`src/rtl/mem_stall_ctrl_if.sv`:
```
// Handshake bundle between the pipeline/SRAM side and mem_stall_ctrl.
// master: the controller; slave: pipeline, hazard unit and SRAM controller.
`timescale 1ns/1ps
interface mem_stall_ctrl_if #(
  parameter int unsigned CNT_W = 16
);
  logic             mem_r_en;
  logic             mem_w_en;
  logic             hazard_in;
  logic             branch_taken;
  logic             sram_ack;
  logic             stat_clr;
  logic             sram_req;
  logic             sram_we;
  logic             freeze;
  logic             id_hazard;
  logic             pc_hold;
  logic             flush;
  logic             busy;
  logic             err;
  logic [CNT_W-1:0] stall_count;

  modport master (
    input  mem_r_en, mem_w_en, hazard_in, branch_taken, sram_ack, stat_clr,
    output sram_req, sram_we, freeze, id_hazard, pc_hold, flush, busy, err, stall_count
  );

  modport slave (
    output mem_r_en, mem_w_en, hazard_in, branch_taken, sram_ack, stat_clr,
    input  sram_req, sram_we, freeze, id_hazard, pc_hold, flush, busy, err, stall_count
  );
endinterface

```
`src/rtl/mem_stall_ctrl.sv`:
```
// Pipeline freeze controller: runs the SRAM req/ack handshake for MEM-stage loads/stores,
// freezes the pipe while an access is outstanding and counts stall cycles.
`timescale 1ns/1ps
module mem_stall_ctrl #(
  parameter int unsigned TIMEOUT = 64,
  parameter int unsigned CNT_W   = 16
) (
  input logic             clk,
  input logic             rst,
  mem_stall_ctrl_if.master bus
);

  localparam logic [1:0] StIdle   = 2'd0;
  localparam logic [1:0] StAccess = 2'd1;
  localparam logic [1:0] StError  = 2'd2;

  // Last un-acked ACCESS cycle before giving up.
  localparam logic [7:0] TmoLast = 8'(TIMEOUT - 1);

  logic [1:0]       state_q, state_d;
  logic [7:0]       tmo_q, tmo_d;
  logic             req_q, req_d;
  logic             we_q, we_d;
  logic [CNT_W-1:0] cnt_q, cnt_d;
  logic             mem_op;
  logic             freeze;
  logic             pc_hold;

  assign mem_op = bus.mem_r_en | bus.mem_w_en;

  always_comb begin
    state_d = state_q;
    tmo_d   = tmo_q;
    req_d   = req_q;
    we_d    = we_q;
    case (state_q)
      StIdle: begin
        if (mem_op) begin
          state_d = StAccess;
          req_d   = 1'b1;
          we_d    = bus.mem_w_en;
          tmo_d   = 8'd0;
        end
      end
      StAccess: begin
        if (bus.sram_ack) begin
          state_d = StIdle;
          req_d   = 1'b0;
          tmo_d   = 8'd0;
        end else if (tmo_q == TmoLast) begin
          state_d = StError;
          req_d   = 1'b0;
        end else begin
          tmo_d = tmo_q + 8'd1;
        end
      end
      StError: begin
        req_d = 1'b0;
      end
      default: begin
        state_d = StIdle;
        req_d   = 1'b0;
      end
    endcase
  end

  always_comb begin
    freeze = 1'b0;
    case (state_q)
      StIdle:   freeze = mem_op;
      // Ack cycle releases the pipe so MEM/WB captures the read data.
      StAccess: freeze = ~bus.sram_ack;
      StError:  freeze = 1'b1;
      default:  freeze = 1'b0;
    endcase
  end

  assign pc_hold = freeze | bus.hazard_in;

  always_comb begin
    cnt_d = cnt_q;
    if (bus.stat_clr) begin
      cnt_d = '0;
    end else if (pc_hold && (cnt_q != {CNT_W{1'b1}})) begin
      cnt_d = cnt_q + 1'b1;
    end
  end

  always_ff @(posedge clk or negedge rst) begin
    if (!rst) begin
      state_q <= StIdle;
      tmo_q   <= 8'd0;
      req_q   <= 1'b0;
      we_q    <= 1'b0;
      cnt_q   <= '0;
    end else begin
      state_q <= state_d;
      tmo_q   <= tmo_d;
      req_q   <= req_d;
      we_q    <= we_d;
      cnt_q   <= cnt_d;
    end
  end

  assign bus.sram_req    = req_q;
  assign bus.sram_we     = we_q;
  assign bus.freeze      = freeze;
  assign bus.id_hazard   = bus.hazard_in & ~freeze;
  assign bus.pc_hold     = pc_hold;
  assign bus.flush       = bus.branch_taken & ~freeze;
  assign bus.busy        = (state_q != StIdle);
  assign bus.err         = (state_q == StError);
  assign bus.stall_count = cnt_q;

endmodule

```
`src/flat_wrapper.sv`:
```
// flat-port wrapper written by rule: the top's interface ports become plain ports
module mem_stall_ctrl_flat 
#(
  parameter int unsigned TIMEOUT = 64,
  parameter int unsigned CNT_W   = 16
)
  (clk, rst, bus_mem_r_en, bus_mem_w_en, bus_hazard_in, bus_branch_taken, bus_sram_ack, bus_stat_clr, bus_sram_req, bus_sram_we, bus_freeze, bus_id_hazard, bus_pc_hold, bus_flush, bus_busy, bus_err, bus_stall_count);
  mem_stall_ctrl_if #(.CNT_W(CNT_W)) bus_i ();
  input logic clk;
  input logic rst;
  input wire logic [$bits(bus_i.mem_r_en)-1:0] bus_mem_r_en;
  input wire logic [$bits(bus_i.mem_w_en)-1:0] bus_mem_w_en;
  input wire logic [$bits(bus_i.hazard_in)-1:0] bus_hazard_in;
  input wire logic [$bits(bus_i.branch_taken)-1:0] bus_branch_taken;
  input wire logic [$bits(bus_i.sram_ack)-1:0] bus_sram_ack;
  input wire logic [$bits(bus_i.stat_clr)-1:0] bus_stat_clr;
  output wire logic [$bits(bus_i.sram_req)-1:0] bus_sram_req;
  output wire logic [$bits(bus_i.sram_we)-1:0] bus_sram_we;
  output wire logic [$bits(bus_i.freeze)-1:0] bus_freeze;
  output wire logic [$bits(bus_i.id_hazard)-1:0] bus_id_hazard;
  output wire logic [$bits(bus_i.pc_hold)-1:0] bus_pc_hold;
  output wire logic [$bits(bus_i.flush)-1:0] bus_flush;
  output wire logic [$bits(bus_i.busy)-1:0] bus_busy;
  output wire logic [$bits(bus_i.err)-1:0] bus_err;
  output wire logic [$bits(bus_i.stall_count)-1:0] bus_stall_count;
  assign bus_i.mem_r_en = bus_mem_r_en;
  assign bus_i.mem_w_en = bus_mem_w_en;
  assign bus_i.hazard_in = bus_hazard_in;
  assign bus_i.branch_taken = bus_branch_taken;
  assign bus_i.sram_ack = bus_sram_ack;
  assign bus_i.stat_clr = bus_stat_clr;
  assign bus_sram_req = bus_i.sram_req;
  assign bus_sram_we = bus_i.sram_we;
  assign bus_freeze = bus_i.freeze;
  assign bus_id_hazard = bus_i.id_hazard;
  assign bus_pc_hold = bus_i.pc_hold;
  assign bus_flush = bus_i.flush;
  assign bus_busy = bus_i.busy;
  assign bus_err = bus_i.err;
  assign bus_stall_count = bus_i.stall_count;
  mem_stall_ctrl #(.TIMEOUT(TIMEOUT), .CNT_W(CNT_W)) u_core (.clk(clk), .rst(rst), .bus(bus_i));
endmodule
```
`config.mk`:
```
export PLATFORM = asap7
export DESIGN_NAME = mem_stall_ctrl_flat
export DESIGN_NICKNAME = d
export VERILOG_FILES = /design/src/rtl/mem_stall_ctrl_if.sv /design/src/rtl/mem_stall_ctrl.sv /design/src/flat_wrapper.sv
export SDC_FILE = /design/constraint.sdc
export NUM_CORES = 1
export LEC_CHECK = 0
export ABC_AREA = 1
export BUFFER_PORTS_ARGS = -buffer_cell BUFx4_ASAP7_75t_R
export CAP_MARGIN = 10
export CORE_ASPECT_RATIO = 0.7
export CORE_MARGIN = 1
export CORE_UTILIZATION = 23
export CORNER = WC
export CTS_CLUSTER_DIAMETER = 20
export DETAILED_ROUTE_END_ITERATION = 12
export SETUP_SLACK_MARGIN = 50.0
export SLEW_MARGIN = 20
export SYNTH_ARGS = -nofsm -noshare
export SYNTH_HDL_FRONTEND = slang
export SYNTH_SLANG_ARGS = --single-unit
```
`constraint.sdc`:
```
# times in ps, capacitances in fF
create_clock -name clk -period 840 [get_ports clk]
set_input_delay 168 -clock clk [delete_from_list [all_inputs] [get_ports clk]]
set_output_delay 168 -clock clk [all_outputs]
set_load 2 [all_outputs]
```
# == Word level (Yosys, flattened, before mapping) ==
# Index checks and enable logic that the tools add are counted.
# Widths: inputs -> output; s select.
# word_totals
ff_bits,28
in_bits,8
elab_cells,45
# op_classes
addsub,2
n_eq_ne,7
mux,15
bitwise_logic,7
n_reduce_logical,9
# op_table
op,count
$mux 16,2
$mux 8,3
$add 16x1->16 const B,1
$ne 16x16->1 const B,1
$pmux 8 s2,1
$add 8x1->8 const B,1
$eq 8x6->1 const B,1
$mux 2,3
$pmux 2 s3,1
$reduce_and 3->1,2
$reduce_bool 2->1,3
$reduce_and 2->1,2
$mux 1,3
$ne 3x2->1 const B,1
$ne 3x3->1 const B,1
$not 1->1,3
$pmux 1 s3,1
$and 1x1->1,2
$eq 2x1->1 const B,1
$eq 2x2->1 const B,1
$logic_not 2->1,1
$ne 2x1->1 const B,1
$or 1x1->1,2
$pmux 1 s2,1
$logic_and 1x1->1,1

# == Logic depth before layout (Yosys ltp) ==
# Gate-level depths: netlist of the first run.
# logic_depth
depth_word,6
depth_mapped,8

# == Least setup slack after synthesis of the first run ==
# Ideal clock, no wire load.
# synth_timing
path_type,input to register
start,in bus_mem_w_en
end,reg u_core.cnt_q[11] (netlist: u_core.bus.stall_count[11])
setup_time_ps,37.7
arrival_ps,446.3
t_required_ps,802.3
slack_ps,356.0
stages,7
n_path_buf,1
path_cell_list,INVx1 NAND2x1 NOR2x2 OAI21x1 AOI21x1 BUFx4f OAI21x1
# synth_via
elab_chain_len,5
# synth_lines
element,line_no,source
"start, declared",flat_wrapper.sv:12,input wire logic [$bits(bus_i.mem_w_en)-1:0] bus_mem_w_en;
$or 1x1->1,mem_stall_ctrl.sv:29,assign mem_op = bus.mem_r_en | bus.mem_w_en;
$pmux 1 s3,mem_stall_ctrl.sv:69,case (state_q)
$or 1x1->1,mem_stall_ctrl.sv:78,assign pc_hold = freeze | bus.hazard_in;
net bus_pc_hold,flat_wrapper.sv:21,output wire logic [$bits(bus_i.pc_hold)-1:0] bus_pc_hold;
$logic_and 1x1->1,mem_stall_ctrl.sv:84,end else if (pc_hold && (cnt_q != {CNT_W{1'b1}})) begin
$reduce_bool 2->1 (no source line),n/a,
"end signal, assigned",mem_stall_ctrl.sv:101,cnt_q <= cnt_d;
"end, declared",mem_stall_ctrl.sv:24,"logic [CNT_W-1:0] cnt_q, cnt_d;"
# The timed path passes the listed nets, and every way through them passes these cells.
# A chain may end at the register's enable or synchronous reset.

# == Worst setup path in the final report of the first run ==
# layout_timing
start,reg u_core.state_q[1]
end,out bus_pc_hold
# layout_via
elab_chain_len,3
word_cells_on_any_way,5
# layout_lines
element,line_no,source
"start, declared",mem_stall_ctrl.sv:20,"logic [1:0] state_q, state_d;"
"start signal, assigned",mem_stall_ctrl.sv:91,state_q <= StIdle;
"start signal, assigned",mem_stall_ctrl.sv:97,state_q <= state_d;
$eq 2x2->1 (tied with other cells),mem_stall_ctrl.sv:69,
$pmux 1 s3 (*),mem_stall_ctrl.sv:69,
$or 1x1->1 (*),mem_stall_ctrl.sv:78,
"end, declared",flat_wrapper.sv:21,
# Mark *: on every way between the ends. The rest lies on a longest branch, timed or not.

==> reports/metrics.cfg, run 1 <==
[run_status]
status = complete, no violations

[final_layout]
diodes = 0
n_fill_cell = 605
drive_gt1_share_pct = 24.6
layout.nets = 293
synthToLayoutAreaGrowth_pct = 21.6

[clocking]
cts-buffers-inserted = 3
cts_htree_levels = 1
cts_resized = 0
clkTransAtPathRegs_ps = 49
hold_buffers = 0
post-cts-setup-buffers = 0
cts_tree = done
clkSinkCount = 28
clockRootBuffer = BUFx4
clock_path_buffers = 2
insertion_delay_ps = 81

[die]
dieArea_um2 = 176
start_util_pct = 23.6
die_h_um = 11.4
fp.dieW_um = 15.4
core_um2 = 123
rows = 34
io_pins = 32

[logic_synthesis]
synth_cell_types = 21
synth_seq_cells = 28
synth-seq-area-share_pct = 36.5
synth-simple-area-share_pct = 35.1
synth-warning-count = 1
synth_comb_area_leader = simple AND/OR/NAND/NOR gates
netlist_area_um2 = 29.0
syn_inst = 225
synth_xor_area_share_pct = 2.76
avgSynthCellArea_um2 = 0.129
synth_compound_area_share_pct = 18.5
synth_adder_area_share_pct = 0

[sta]
finalClockSkew_ps = 5.85
final_max_slew_viol_count = 0
final_hold_viol_count = 0
slew_headroom_pct = 39.4
fin_tns_setup_ps = 0
fin_crit_ps = 570
hold_ws_ps = 84.5
timing.fmax_mhz = 1760
rsz0062_at_grt = false
period_share_pct = 67.8
setup_viol = 0
max_slew.worst_pin.slew_ps = 194

[worst_setup_path]
cpPeakStageDelay_ps = 138
crit_family = flip-flops
path_class = reg -> out
critPathArrivalTime_ps = 402
critical_path_buf_inv_count = 1
required_ps = 672
path_cells = NAND2x2 -> NOR2x2 -> OAI21x1 -> BUFx4
startpoint_type = register
crit_slowest_cell = DFFASRHQNx1
cp-end-kind = output port
crit_path_max_fanout = 5

[grt]
grt_overflow = 0
grt_pass1_wl_um = 904
grt_use_m3_pct = 6.53
top_usage_layer = M2
m4_usage_pct = 1.03
grt_util_all_layers_pct = 3.87
grt_pass1_vias = 1860
use_m2_pct = 10.2
grt_max_degree = 29

[routing]
first_pass_iters = 2
drc = 0
final_antenna_net_count = 0
drt-wirelength-per-cell_um = 1.54
drt_wl_total_um = 542
vias = 1990
viasPerCell = 5.65
drt_iter0_markers = 34

[pwr]
power_frac_seq_pct = 39.4
powerDensity_nw_per_um2 = 1770
p_sw_share_pct = 40.3
combPwrFrac_pct = 35.3
power.internal_mw = 0.0369
p_clk_share_pct = 25.2
peakVddDrop_mv = 0.543
power.switching_mw = 0.0251
p_leak_nw = 404

[placed_design]
port_buffers = 31
dp_hpwl_um = 425
gp_congestion = 0.510

[job]
cap_violations = 0

[worst_hold_path]
hold_path_class = reg -> reg

-- kinds of logic after synthesis --
family,Yosys count
compound gates,48
xor+xnor,5
buf+inv,38
flops,28
other cells,1
simple gates,105
-- power by group through the flow --
stage / logic (mW) / registers [mW] / clock network, mW
2_1_floorplan: 0.0157 / 0.0250 / 0
3_3_place_gp: 0.0222 / 0.0252 / 0
3_5_place_dp: 0.0223 / 0.0253 / 0
4_1_cts: 0.0224 / 0.0246 / 0.0161
5_1_grt: 0.0235 / 0.0248 / 0.0167
6_report: 0.0220 / 0.0246 / 0.0157
-- path summary, 6_finish.rpt --
check                                                           start                                     end  slack (ps)  depth (start not counted)
min in group asynchronous                                         rst   u_core.bus.stall_count[3]$_DFFE_PN0P_          98                          1
worst max-delay path                    u_core.state_q[1]$_DFFE_PN0P_                             bus_pc_hold         270                          4
worst max register to register  u_core.bus.stall_count[0]$_DFFE_PN0P_  u_core.bus.stall_count[13]$_DFFE_PN0P_         337                          8
worst min-delay path                  u_core.bus.sram_req$_DFFE_PN0P_         u_core.bus.sram_req$_DFFE_PN0P_          84                          1
worst min register to register        u_core.bus.sram_req$_DFFE_PN0P_         u_core.bus.sram_req$_DFFE_PN0P_          84                          1
max in group asynchronous                                         rst  u_core.bus.stall_count[13]$_DFFE_PN0P_         707                          1
-- through the flow --
step           area (um^2)  power [mW]  utilization (%)  setup slack (ps)  std cells
5_1_grt               35.3      0.0650             28.7               251        352
6_report              35.3      0.0624             28.7               270        352
2_1_floorplan         30.2      0.0407                -               356        252
4_1_cts               35.3      0.0631             28.7               267        352
3_5_place_dp          34.9      0.0476             28.4               289        348
3_3_place_gp          34.9      0.0474             28.4               287        348
-- metal layers --
layer	part of all wire (%)	routed length [um]	vias up
M2	47	257	1110
M4	5.7	31	19
M6	0	0	0
M1	-	-	791
M3	44	236	70
M5	3.1	17	0
M7	0	0	-
-- area by class of cell --
class	count	area (um^2)	area share [%]
flip-flops and latches	28	10.6	30.1
inverters	34	1.49	4.21
multi-input cells	158	16.4	46.4
repair buffers	32	3.25	9.21
tie cells	28	1.22	3.47
clock buffers	3	0.306	0.867
clock inverters	1	0.0729	0.206
well taps	68	1.98	5.62
-- flip-flops by register name, summed over array words and instances, names as in the netlist --
signal	count
u_core.tmo_q	8
u_core.bus.stall_count	16
u_core.state_q	2
u_core.bus.sram_we	1
u_core.bus.sram_req	1
-- cells in the final DEF, fill, tap and decap left out, drive strengths merged --
cell type | synthesis | layout
AND2 | 14 | 14
AND3 | 4 | 4
AO21 | 7 | 7
AOI21 | 3 | 3
AOI22 | 1 | 1
BUF | 4 | 35
DFFASRHQN | 28 | 28
INV | 34 | 35
NAND2 | 42 | 42
NAND3 | 6 | 6
NOR2 | 31 | 31
OA21 | 4 | 4
OAI21 | 33 | 33
OR2 | 1 | 1
OR3 | 7 | 7
TIEHI | 1 | 28
XOR2 | 5 | 5
-- synth_stat cells --
cell | n | area share (%)
INVx1 | 34 | 5.1
NAND2x1 | 34 | 10
OAI21x1 | 33 | 13
NOR2x1 | 29 | 8.7
DFFASRHQNx1 | 28 | 37
AND2x2 | 14 | 4.2
NAND2x2 | 8 | 4.0
AO21x1 | 7 | 2.1
OR3x1 | 7 | 2.1
NAND3x1 | 6 | 3.3
XOR2x2 | 5 | 2.8
AND3x1 | 4 | 1.2
OA21x2 | 4 | 1.4
AOI21x1 | 3 | 1.2
BUFx2 | 2 | 0.50
NOR2x2 | 2 | 1.0
AOI22x1 | 1 | 0.50
BUFx12f | 1 | 0.90
BUFx4f | 1 | 0.40
OR2x2 | 1 | 0.30
TIEHIx1 | 1 | 0.15
No activity file was read; power rests on OpenSTA's default activity.
==> run 2, diff against run 1 <==
- ABC_AREA: 1 -> 0
- clock period: 840 -> 590 ps (I/O delays scaled with it)
==> run 2 against run 1 <==
Compared with the run above: via count shrank 7.7%; hold slack lost 34 ps; synthesized cell count shrank 19%; die area shrank 13%; area after synthesis shrank 15%; total power shrank 14%; non-clock buffer count is the same; flip-flop and latch count is the same; sequential share of layout area grew 4.9 points; core utilization grew 0.72 points; global-route usage shrank 0.099 points; cell count shrank 15%.
==> reports/metrics.cfg, run 2 <==
[run_status]
status = complete, no violations

[sta]
rsz0062_at_grt = false
final_max_slew_viol_count = 0  ; unchanged
finalClockSkew_ps = 4.94  ; -0.916 ps
timing.fmax_mhz = 1930
max_slew.worst_pin.slew_ps = 150  ; -43.4 ps
fin_crit_ps = 517
slew_headroom_pct = 53.0  ; +14 points
fin_tns_setup_ps = 0  ; unchanged
period_share_pct = 87.6
setup_viol = 0  ; unchanged
final_hold_viol_count = 0  ; unchanged

[final_layout]
layout.nets = 247  ; -16%
layout_commonest_cell = BUFx4
utilization_pct = 29.4  ; +0.72 points
synthToLayoutAreaGrowth_pct = 23.5
n_fill_cell = 465  ; -23%
ff_latch_area_um2 = 10.6  ; unchanged
largest_reg_flops = 16  ; unchanged
drive_gt1_share_pct = 24.9  ; +0.25 points
diodes = 0  ; unchanged
final_cell_mix = 34 x BUFx4, 32 x INVx1, 28 x DFFASRHQNx1, 28 x TIEHIx1, 16 x AO21x1
multi_input_area_um2 = 11.7  ; -29%

[die]
io_pins = 32  ; unchanged
rows = 31  ; -8.8%
start_util_pct = 23.8  ; +0.22 points
die_h_um = 10.6  ; -6.6%
fp.dieW_um = 14.4  ; -7.0%
dieArea_um2 = 153  ; -13%
core_um2 = 103  ; -16%

[job]
cap_violations = 0  ; unchanged

[routing]
drt_wl_total_um = 481  ; -11%
drc = 0  ; unchanged
vias = 1836  ; -7.7%
drt_iter0_markers = 36  ; +5.9%
final_antenna_net_count = 0  ; unchanged
viasPerCell = 6.14  ; +8.6%
drt-wirelength-per-cell_um = 1.61  ; +4.5%
first_pass_iters = 3  ; +1

[logic_synthesis]
synthTopCellsByArea = DFFASRHQNx1 43%, AO21x1 5.7%, INVx1 5.7%
synth-warning-count = 1  ; unchanged
synth_cell_types = 33  ; +57%
avgSynthCellArea_um2 = 0.134  ; +4.0%
synth-seq-area-share_pct = 43.2  ; +6.7 points
synth_seq_cells = 28  ; unchanged
yosys-top-cells-count = 32 x INVx1, 28 x DFFASRHQNx1, 16 x AO21x1
yosysMostFrequentCell = INVx1
syn_inst = 183  ; -19%
synth.largest_area_cell = DFFASRHQNx1
ys.flop_type = DFFASRHQNx1
synth_top_area_share_pct = 43.2  ; +6.7 points
netlist_area_um2 = 24.6  ; -15%
postSynth.asyncResetShare_pct = 100  ; unchanged

[pwr]
peakVddDrop_mv = 0.701  ; +29%
p_leak_nw = 361  ; -11%
powerDensity_nw_per_um2 = 1770  ; about the same

[worst_setup_path]
crit_slowest_cell = DFFASRHQNx1
required_ps = 472  ; -200 ps
path_cells = INVx1 -> OA31x2 -> AND2x4 -> INVx2 -> BUFx4
critPathArrivalTime_ps = 399  ; -3 ps
cpPeakStageDelay_ps = 104  ; -34 ps
startpoint_type = register
cp-end-kind = output port
path_class = reg -> out
crit_path_max_fanout = 6  ; +1

[clocking]
hold_buffers = 0  ; unchanged
clock_path_buffers = 2  ; unchanged
post-cts-setup-buffers = 1  ; +1
cts_resized = 0  ; unchanged
clkSinkCount = 28  ; unchanged
cts_htree_levels = 1  ; unchanged
cts-buffers-inserted = 3  ; unchanged
clkTransAtPathRegs_ps = 41  ; -8 ps
insertion_delay_ps = 78  ; -3 ps
cts_tree = done
clockRootBuffer = BUFx4

[grt]
grt_pass1_wl_um = 766  ; -15%
grt_pass1_vias = 1622  ; -13%
grt_overflow = 0  ; unchanged
grt_util_all_layers_pct = 3.77  ; -0.099 points
grt_max_degree = 29  ; unchanged

[placed_design]
port_buffers = 31  ; unchanged
dp_hpwl_um = 375  ; -12%
gp_congestion = 0.556  ; +9.1%

[worst_hold_path]
hold_path_class = in -> async

## run 2: metal layers
layer  wire [um]  track usage [%]  vias up  part of all wire [%]
M1             -                -      708                     -
M2           220             9.25     1023                    46
M3           215             6.93       82                    45
M4            29             1.20       23                   6.0
M5            15            0.980        0                   3.1
M6             0                0        0                     0
M7             0                0        -                     0
## run 2: cell type report
| cell class | count | area share [%] |
|---|---|---|
| Inverter | 33 | 4.81 |
| Multi-Input combinational cell | 113 | 38.5 |
| Clock buffer | 3 | 1.01 |
| Tap cell | 62 | 5.96 |
| Sequential cell | 28 | 35.0 |
| Timing Repair Buffer | 32 | 10.7 |
| Tie cell | 28 | 4.04 |
## run 2: cells by family (layout without fill, tap and decap cells)
kind of cell           Yosys count  after routing  synth area share (%)
AO/OA/AOI/OAI                   49             49                  22.1
XOR/XNOR                         1              1                 0.653
buffers and inverters           41             68                  9.02
flip-flops                      28             28                  43.2
other                            1             28                 0.178
AND/OR/NAND/NOR                 63             63                  24.9
## run 2: critical path, delay by kind of cell, from the launching register on
kind / cells / cell delay [ps]
AOI/OAI and AO/OA: 1 / 67
DFF: 1 / 104
and+or+nand+nor: 1 / 44
buffers and inverters: 3 / 103
## run 2: report_power, final
part | switching [mW] | internal, mW
Clock | 0.0121 | 0.00726
Combinational | 0.00385 | 0.00222
Sequential | 0.000282 | 0.0275
## run 2: path summary, 6_finish.rpt
kind                                               start                                endpoint  slack [ps]  cells after the start
setup / recovery           u_core.state_q[1]$_DFFE_PN0P_                             bus_pc_hold          73                      5
hold / removal                                       rst          u_core.bus.sram_we$_DFFE_PN0P_          50                      1
setup reg to reg             u_core.tmo_q[0]$_DFFE_PN0P_             u_core.tmo_q[4]$_DFFE_PN0P_         116                      5
hold reg to reg              u_core.tmo_q[5]$_DFFE_PN0P_             u_core.tmo_q[5]$_DFFE_PN0P_          83                      1
max in group asynchronous                            rst             u_core.tmo_q[4]$_DFFE_PN0P_         508                      1
min in group clk                            bus_stat_clr  u_core.bus.stall_count[15]$_DFFE_PN0P_          62                      2
## run 2: metrics by stage
| stage | power (mW) | worst slack [ps] | instance area [um^2] | instances | hold slack, ps |
|---|---|---|---|---|---|
| after detailed placement | 0.0352 | 98.9 | 30.0 | 295 | 84.0 |
| after global placement | 0.0352 | 101 | 30.0 | 295 | 84.2 |
| after global routing | 0.0558 | 55.8 | 30.3 | 299 | 50.1 |
| final | 0.0536 | 73.1 | 30.3 | 299 | 50.0 |
| after CTS | 0.0543 | 71.7 | 30.3 | 299 | 50.5 |
| after floorplan | 0.0324 | 168 | 25.7 | 210 | 79.6 |
==> run 3, diff against run 2 <==
- MAX_ROUTING_LAYER: default -> M5
- PLACE_DENSITY: default -> 0.48
==> run 3 against run 2 <==
Compared with the run above: first-iteration DRC count is 72% higher; total power is 4.1% higher; register-to-register slack better by 2 ps; count of clock-buffer cells in the layout stayed put; routed wire length is 5.6% higher; setup slack worse by 0.97 ps; die area stayed put.
==> reports/metrics.cfg, run 3 (same netlist as run 2, synthesis figures left out) <==
[run_status]
status = complete, no violations

[routing]
final_antenna_net_count = 0  ; unchanged
first_pass_iters = 2  ; -1
drt-wirelength-per-cell_um = 1.69  ; +5.3%
viasPerCell = 6.26  ; +1.9%
vias = 1878  ; +2.3%
drt_wl_total_um = 508  ; +5.6%
drt_iter0_markers = 62  ; +72%
drc = 0  ; unchanged

[worst_setup_path]
critPathArrivalTime_ps = 400  ; about the same
cp-end-kind = output port
startpoint_type = register
r2r_slack_ps = 118  ; +2 ps
crit_path_max_fanout = 6  ; unchanged
path_class = reg -> out
required_ps = 472  ; about the same
rr_worst_depth = 5  ; unchanged

[final_layout]
layout_commonest_cell = BUFx4
ff_latch_area_um2 = 10.6  ; unchanged
final_cell_mix = 34 x BUFx4, 32 x INVx1, 28 x DFFASRHQNx1, 28 x TIEHIx1, 16 x AO21x1
layout.nets = 247  ; unchanged
synthToLayoutAreaGrowth_pct = 23.8
n_fill_cell = 501  ; +7.7%
utilization_pct = 29.5  ; +0.071 points
drive_gt1_share_pct = 25.2  ; +0.32 points
multi_input_area_um2 = 11.7  ; unchanged
largest_reg_flops = 16  ; unchanged
diodes = 0  ; unchanged

[pwr]
powerDensity_nw_per_um2 = 1830  ; +3.9%
peakVddDrop_mv = 0.738  ; +5.2%
p_leak_nw = 362  ; +0.29%

[die]
rows = 31  ; unchanged
start_util_pct = 23.8  ; unchanged
core_um2 = 103  ; unchanged
fp.dieW_um = 14.4  ; unchanged
io_pins = 32  ; unchanged
dieArea_um2 = 153  ; unchanged
die_h_um = 10.6  ; unchanged

[placed_design]
dp_hpwl_um = 388  ; +3.6%
gp_congestion = 0.554  ; -0.38%
port_buffers = 31  ; unchanged

[grt]
grt_pass1_wl_um = 814  ; +6.3%
grt_util_all_layers_pct = 5.31  ; +1.5 points
grt_pass1_vias = 1648  ; +1.6%
grt_overflow = 0  ; unchanged
grt_max_degree = 29  ; unchanged

[clocking]
cts_resized = 0  ; unchanged
insertion_delay_ps = 80  ; +2 ps
cts-buffers-inserted = 3  ; unchanged
clkSinkCount = 28  ; unchanged
clkTransAtPathRegs_ps = 46  ; +5 ps
cts_htree_levels = 1  ; unchanged
clockRootBuffer = BUFx4
clock_path_buffers = 2  ; unchanged
cts_tree = done
hold_buffers = 0  ; unchanged

[sta]
final_hold_viol_count = 0  ; unchanged
setup_viol = 0  ; unchanged
slew_headroom_pct = 51.5  ; -1.4 points
timing.fmax_mhz = 1930  ; -0.19%
fin_tns_setup_ps = 0  ; unchanged
max_slew.worst_pin.slew_ps = 155  ; +4.62 ps
period_share_pct = 87.8  ; +0.16 points
rsz0062_at_grt = false
finalClockSkew_ps = 5.77  ; +0.836 ps
fin_crit_ps = 518  ; +0.969 ps
final_max_slew_viol_count = 0  ; unchanged

[worst_hold_path]
hold_path_class = in -> async

[job]
cap_violations = 0  ; unchanged

## run 3: changes by cell type in the layout (fill, tap and decap cells not counted), sizes merged
cell and delta:
INV +1
## run 3: worst max-delay path: stages, from the launching register on
cell and delay (ps):
DFFASRHQNx1 104, INVx1 43, OA31x2 67, AND2x4 45
INVx2 16, BUFx4 42
## run 3: metal layers
| layer | vias to the layer above | wire length (um) | global-route usage, % | share of wire [%] |
|---|---|---|---|---|
| M2 | 1069 | 245 | 10.7 | 48 |
| M4 | 22 | 28 | 1.12 | 5.5 |
| M7 | - | 0 | - | 0 |
| M5 | 0 | 18 | 1.18 | 3.5 |
| M6 | 0 | 0 | - | 0 |
| M1 | 709 | - | - | - |
| M3 | 78 | 216 | 6.97 | 43 |
## run 3: per-stage QoR
stage	hold WS, ps	cells	area [um^2]	setup WS, ps	power, mW
global route	47.5	300	30.4	58.2	0.0583
global placement	84.3	295	30.0	100	0.0353
CTS	48.7	300	30.4	71.1	0.0566
detailed placement	85.3	295	30.0	97.9	0.0353
finish	47.8	300	30.4	72.1	0.0558
floorplan	79.6	210	25.7	168	0.0324
## run 3: path summary, 6_finish.rpt
path | endpoint | startpoint
setup / recovery | bus_pc_hold | u_core.state_q[1]$_DFFE_PN0P_
hold / removal | u_core.tmo_q[6]$_DFFE_PN0P_ | rst
setup reg to reg | u_core.tmo_q[4]$_DFFE_PN0P_ | u_core.tmo_q[1]$_DFFE_PN0P_
hold reg to reg | u_core.tmo_q[5]$_DFFE_PN0P_ | u_core.tmo_q[5]$_DFFE_PN0P_
max in group asynchronous | u_core.bus.stall_count[1]$_DFFE_PN0P_ | rst
min in group clk | u_core.bus.stall_count[15]$_DFFE_PN0P_ | bus_stat_clr
## run 3: power breakdown
| group | internal, mW | switching (mW) | total (mW) |
|---|---|---|---|
| sequential | 0.0275 | 0.000287 | 0.0279 |
| combinational | 0.00222 | 0.00392 | 0.00644 |
| clock | 0.00783 | 0.0136 | 0.0215 |
## run 3: repair_timing
item                       in CTS  in global routing
hold endpoints to repair        0                  0
setup endpoints to repair       1                  0
setup buffers                   1                  0
## run 3: final cells by class
| cell class | instances | share of cell area [%] |
|---|---|---|
| flip-flops and latches | 28 | 34.9 |
| well taps | 62 | 5.94 |
| clock buffers | 3 | 1.01 |
| tie cells | 28 | 4.03 |
| clock inverters | 1 | 0.240 |
| multi-input cells | 113 | 38.4 |
| inverters | 33 | 4.79 |
| repair buffers | 32 | 10.6 |
